`src/rtl/traffic_sensor_pkg.sv`:
```
// Shared types and constants for the car-presence sensor conditioning path.
// Used by sensor_debounce and traffic_sensor_conditioner.
package traffic_sensor_pkg;

    typedef enum logic [1:0] {
        IDLE     = 2'd0,
        QUAL_ON  = 2'd1,
        ACTIVE   = 2'd2,
        QUAL_OFF = 2'd3
    } sensor_state_t;

    localparam int CNT_W               = 8;
    localparam int DEBOUNCE_CYCLES_DEF = 4;
    localparam int HOLD_CYCLES_DEF     = 8;

    // Counters stick at all-ones instead of wrapping.
    function automatic logic [CNT_W-1:0] sat_inc(input logic [CNT_W-1:0] v);
        return (v == '1) ? v : v + CNT_W'(1);
    endfunction

endpackage

```
`src/rtl/sensor_debounce.sv`:
```
// One sensor channel: 2-flop synchronizer, debounce FSM, rise strobe.
// Optional minimum-high hold built only when SENSOR_STRETCH_EN is defined.
module sensor_debounce
    import traffic_sensor_pkg::*;
#(
    parameter int DEBOUNCE_CYCLES = DEBOUNCE_CYCLES_DEF
`ifdef SENSOR_STRETCH_EN
  , parameter int HOLD_CYCLES     = HOLD_CYCLES_DEF
`endif
) (
    input  logic clk,
    input  logic reset,
    input  logic raw,
    output logic out,
    output logic rise
);

    localparam logic [CNT_W-1:0] DEB = CNT_W'(DEBOUNCE_CYCLES);

    logic             s1, s2;
    sensor_state_t    state, state_next;
    logic [CNT_W-1:0] cnt, cnt_next;
    logic             fsm_on_next, out_next, rise_next;

    // NOTE: sequential state uses non-blocking assignments so every flop samples pre-edge values.
    always_ff @(posedge clk) begin
        if (reset) begin
            s1    <= 1'b0;
            s2    <= 1'b0;
            state <= IDLE;
            cnt   <= '0;
            out   <= 1'b0;
            rise  <= 1'b0;
        end else begin
            s1    <= raw;
            s2    <= s1;
            state <= state_next;
            cnt   <= cnt_next;
            out   <= out_next;
            rise  <= rise_next;
        end
    end

    // NOTE: defaults first so every path assigns every output; no latch is inferred.
    always_comb begin
        state_next = state;
        cnt_next   = cnt;
        case (state)
            IDLE: begin
                if (s2) begin
                    state_next = (DEB <= CNT_W'(1)) ? ACTIVE : QUAL_ON;
                    cnt_next   = (DEB <= CNT_W'(1)) ? '0 : CNT_W'(1);
                end
            end
            QUAL_ON: begin
                if (!s2) begin
                    state_next = IDLE;
                    cnt_next   = '0;
                end else if (sat_inc(cnt) >= DEB) begin
                    state_next = ACTIVE;
                    cnt_next   = '0;
                end else begin
                    cnt_next   = sat_inc(cnt);
                end
            end
            ACTIVE: begin
                if (!s2) begin
                    state_next = (DEB <= CNT_W'(1)) ? IDLE : QUAL_OFF;
                    cnt_next   = (DEB <= CNT_W'(1)) ? '0 : CNT_W'(1);
                end
            end
            QUAL_OFF: begin
                if (s2) begin
                    state_next = ACTIVE;
                    cnt_next   = '0;
                end else if (sat_inc(cnt) >= DEB) begin
                    state_next = IDLE;
                    cnt_next   = '0;
                end else begin
                    cnt_next   = sat_inc(cnt);
                end
            end
            default: begin
                state_next = IDLE;
                cnt_next   = '0;
            end
        endcase
    end

`ifdef SENSOR_STRETCH_EN
    localparam logic [CNT_W-1:0] HOLD = CNT_W'(HOLD_CYCLES);

    logic [CNT_W-1:0] hold, hold_next;

    always_ff @(posedge clk) begin
        if (reset) hold <= '0;
        else       hold <= hold_next;
    end
`endif

    // Output is registered from the next-state decode, so the rise strobe lines up with out.
    always_comb begin
        fsm_on_next = (state_next == ACTIVE) || (state_next == QUAL_OFF);
        rise_next   = fsm_on_next && !out;
`ifdef SENSOR_STRETCH_EN
        // A held output is already 1, so a renewed FSM rise neither reloads nor strobes.
        hold_next   = rise_next ? HOLD : ((hold != '0) ? hold - CNT_W'(1) : '0);
        out_next    = fsm_on_next || (hold_next != '0);
`else
        out_next    = fsm_on_next;
`endif
    end

endmodule

```
`src/rtl/traffic_sensor_conditioner.sv`:
```
// Conditions the raw street-A/B car sensors into clean Sa/Sb levels plus rise strobes.
// HOLD_CYCLES exists only when SENSOR_STRETCH_EN is defined.
module traffic_sensor_conditioner
    import traffic_sensor_pkg::*;
#(
    parameter int DEBOUNCE_CYCLES = DEBOUNCE_CYCLES_DEF
`ifdef SENSOR_STRETCH_EN
  , parameter int HOLD_CYCLES     = HOLD_CYCLES_DEF
`endif
) (
    input  logic clk,
    input  logic reset,
    input  logic sa_raw,
    input  logic sb_raw,
    output logic Sa,
    output logic Sb,
    output logic sa_rise,
    output logic sb_rise
);

    sensor_debounce #(
        .DEBOUNCE_CYCLES (DEBOUNCE_CYCLES)
`ifdef SENSOR_STRETCH_EN
      , .HOLD_CYCLES     (HOLD_CYCLES)
`endif
    ) u_sa (
        .clk   (clk),
        .reset (reset),
        .raw   (sa_raw),
        .out   (Sa),
        .rise  (sa_rise)
    );

    sensor_debounce #(
        .DEBOUNCE_CYCLES (DEBOUNCE_CYCLES)
`ifdef SENSOR_STRETCH_EN
      , .HOLD_CYCLES     (HOLD_CYCLES)
`endif
    ) u_sb (
        .clk   (clk),
        .reset (reset),
        .raw   (sb_raw),
        .out   (Sb),
        .rise  (sb_rise)
    );

endmodule

```
`config.mk`:
```
export PLATFORM = ihp-sg13g2
export DESIGN_NAME = traffic_sensor_conditioner
export DESIGN_NICKNAME = d
export VERILOG_FILES = /design/src/rtl/traffic_sensor_pkg.sv /design/src/rtl/sensor_debounce.sv /design/src/rtl/traffic_sensor_conditioner.sv
export SDC_FILE = /design/constraint.sdc
export NUM_CORES = 1
export LEC_CHECK = 0
export BUFFER_PORTS_ARGS = -buffer_cell sg13g2_buf_2
export CORE_AREA = 25 25 88 91
export CTS_CLUSTER_DIAMETER = 200
export CTS_CLUSTER_SIZE = 7
export DETAILED_ROUTE_END_ITERATION = 8
export DIE_AREA = 0 0 113 116
export PLACE_DENSITY = 0.57
export SYNTH_ARGS = -nofsm -noshare
export SYNTH_HDL_FRONTEND = slang
export SYNTH_HIERARCHICAL = 1
export SYNTH_SLANG_ARGS = --single-unit
```
`constraint.sdc`:
```
create_clock -name clk -period 2.4 [get_ports clk]
set_clock_uncertainty 0.1 [all_clocks]
set_input_delay 0.48 -clock clk [delete_from_list [all_inputs] [get_ports clk]]
set_output_delay 0.48 -clock clk [all_outputs]
set_load 0.02 [all_outputs]
```
==> results.sh <==
export IMPL_setup_tns_ns=0
export IMPL_syn_cell_area_mm2=0.001114
export IMPL_rsz0062_at_grt="no"
export IMPL_final_nets=86
export IMPL_drive_gt1_share_pct=15.00
export IMPL_cts_made_buffers=3
export IMPL_hold_start="u_sa/s1"
export IMPL_peakVddDrop_mv=1.572
export IMPL_crit_slowest_cell="or4_1"
export IMPL_clkTransAtPathRegs_ns=0.07
export IMPL_fmaxAchievable_ghz=0.8537
export IMPL_post_cts_resized=0
export IMPL_detail_route_antenna_nets=0
export IMPL_drt_initial_drc_count=37
export IMPL_post_route_period_util_pct=48.81
export IMPL_cts_root_buf="buf_2"
export IMPL_postCtsSetupBuffers=0
export IMPL_min_path_type="flip-flop to flip-flop"
export IMPL_wl_metal4_um=59
export IMPL_ff2ff_setup_slack_ns=1.54
export IMPL_track_usage_pct=1.699
export IMPL_cts_buffer_depth=2
export IMPL_grt_overflow=0
export IMPL_maxCapViolCount=0
export IMPL_seq_area_frac_synth_pct=61.56
export IMPL_grt_pass1_wl_um=2232
export IMPL_tap_cells=0
export IMPL_rows=17
export IMPL_cts_max_level=1
export IMPL_cts_sinks=14
export IMPL_hold_viol_final=0
export IMPL_grt_pass1_vias=405
export IMPL_synth_ff_type="dfrbpq_1"
export IMPL_slew_viol_final=0
export IMPL_fin_crit_ns=1.171
export IMPL_wl_metal2_um=767
export IMPL_timing_slew_headroom_pct=93.86
export IMPL_cp_common_cell="buf_1"
export IMPL_crit_type="input pin to flip-flop"
export IMPL_synth_common_cells="dfrbpq_1, nor2b_1"
export IMPL_worst_slack_ns=1.229
export IMPL_p_per_area_mw_per_mm2=309.4
export IMPL_metal3_wirelength_um=611
export IMPL_p_total_mw=0.4042
export IMPL_drtPass1Iterations=4
export IMPL_critPathMaxFanout=8
export IMPL_die_height_um=116
export IMPL_synth_distinct_cells=15
export IMPL_portBuffers=7
export IMPL_seqCellArea_um2=685.8
export IMPL_route_detailed_vias_per_inst=5.288
export IMPL_crit_arrival_ns=1.14
export IMPL_hpwlAfterDp_um=1127
export IMPL_grt_antenna_before_repair=0
export IMPL_tightestPinTransition_ns=0.1540
export IMPL_area_growth_pct=17.26
export IMPL_leakage_nw=172.8
export IMPL_setup_viol=0
export IMPL_crit_required_ns=2.36
export IMPL_start_util_pct=27.78
export IMPL_worstReg2RegEnd="u_sa/cnt[1]"
export IMPL_num_fill_cells=268
export IMPL_diodes=0
export IMPL_synth_top_cell_area_share_pct=61.56
export IMPL_whs_endpoint="u_sa/s2"
export IMPL_post_route_util_pct=32.58
export IMPL_boundaryPins=8
export IMPL_ys_ff_latch=14
export IMPL_die_area_mm2=0.01311
export IMPL_slowest_delay_ns=0.16
export IMPL_finalWirelength_um=1438
export IMPL_clkLatencyLatePin_ns=0.18
export IMPL_gp_congestion=0.4663
export IMPL_route_detailed_drc=0
export IMPL_cts_hold_buf=0
export IMPL_syn_avg_cell_area_um2=19.89
export IMPL_num_vias=423
export IMPL_synth_cells=56
export IMPL_rr_worst_depth=3
export IMPL_synth_area_leader_cell="dfrbpq_1"
export IMPL_crit_path_start_kind="input pin"
export IMPL_fanout_violations=0
export IMPL_worst_setup_path_end_kind="flip-flop"
export IMPL_grt_max_degree=9
export IMPL_whs_path_depth=1
export IMPL_routedWlPerCell_um=17.98
export IMPL_synth_area_leaders="dfrbpq_1, or4_1, nor2b_1"
export IMPL_multi_input_area_um2=391.9
export IMPL_r2r_start="u_sa/out"
export IMPL_cts_tree="done"
export IMPL_crit_chain="buf_2 -> buf_1 -> buf_1 -> nand2b_1 -> or4_1 -> nand3_1"
export IMPL_dp_slack_ns=1.028
export IMPL_dieWidth_um=113
export IMPL_core_area_mm2=0.004010
export IMPL_synthMostInstantiatedCell="dfrbpq_1"
export IMPL_ys_warn_count=5
export IMPL_status="finished, final reports clean"
## registers in the layout, indices dropped and copies added (netlist names)
| name | flops |
|---|---|
| u_sa/cnt | 2 |
| u_sb/rise | 1 |
| u_sa/state | 1 |
| u_sa/s1 | 1 |
| u_sb/s2 | 1 |
| u_sa/rise | 1 |
| u_sb/out | 1 |
| u_sa/s2 | 1 |
| u_sb/s1 | 1 |
| u_sb/state | 1 |
| u_sb/cnt | 2 |
| u_sa/out | 1 |
## cells in the final DEF, fill, tap and decap left out
cell and n:
nor4_1 2, mux2_1 2, buf_2 10, nand2b_1 2, xor2_1 2, or4_2 2
xnor2_1 2, tiehi 14, nand2_1 4, o21ai_1 2, nand3_1 4, dfrbpq_1 14
inv_1 4, or4_1 4, buf_1 2, nor2_1 4, nor2b_1 6
## cells by family (layout without fill, tap and decap cells)
family | count (synthesis) | count (layout) | share of synthesized area (%)
AO/OA/AOI/OAI | 2 | 2 | 1.629
flip-flops | 14 | 14 | 61.56
other | 2 | 14 | 1.303
XOR/XNOR | 4 | 4 | 5.212
buffers and inverters | 4 | 16 | 1.954
multiplexers | 2 | 2 | 3.257
AND/OR/NAND/NOR | 28 | 28 | 25.08
## power breakdown
part | internal [mW] | switching [mW]
Clock | 0.0252 | 0.0454
Combinational | 0.00558 | 0.00707
Sequential | 0.318 | 0.00261
## worst max path at each step
stage / startpoint / end / slack (ns) / depth (start not counted)
detailed placement: reset / u_sa/cnt[1] / 1.03 / 6
floorplan: reset / u_sa/cnt[1] / 1.44 / 2
finish: reset / u_sa/cnt[1] / 1.23 / 6
global placement: reset / u_sa/cnt[1] / 1.06 / 6
global route: reset / u_sa/cnt[1] / 1.17 / 6
CTS: reset / u_sa/cnt[1] / 1.22 / 6
## cell type report
type,instances,area share [%]
sequential,14,52.50
multi-input combinational,36,30.00
tie,14,7.778
timing repair buffer,9,5.972
clock buffer,3,2.083
inverter,4,1.667
## per-layer routing
layer,global-route usage (%),vias up,part of all wire (%)
Metal4,0,0,4.1
Metal1,-,235,-
Metal3,2.492,12,42
Metal2,4.501,176,53
Metal5,0,-,0
## critical path: cells and delay by family
family / cells / cell delay (ns)
buf+inv: 3 / 0.35
simple gates: 3 / 0.31
## through the flow
step,area [um2],cells,hold slack [ns]
final,1306,80,0.1731
after global routing,1306,80,0.1913
after CTS,1306,80,0.1789
after detailed placement,1279,77,0.1556
after global placement,1279,77,0.1499
after floorplan,1201,68,0.1432
Note: power is estimated with default switching activity, not from simulation.
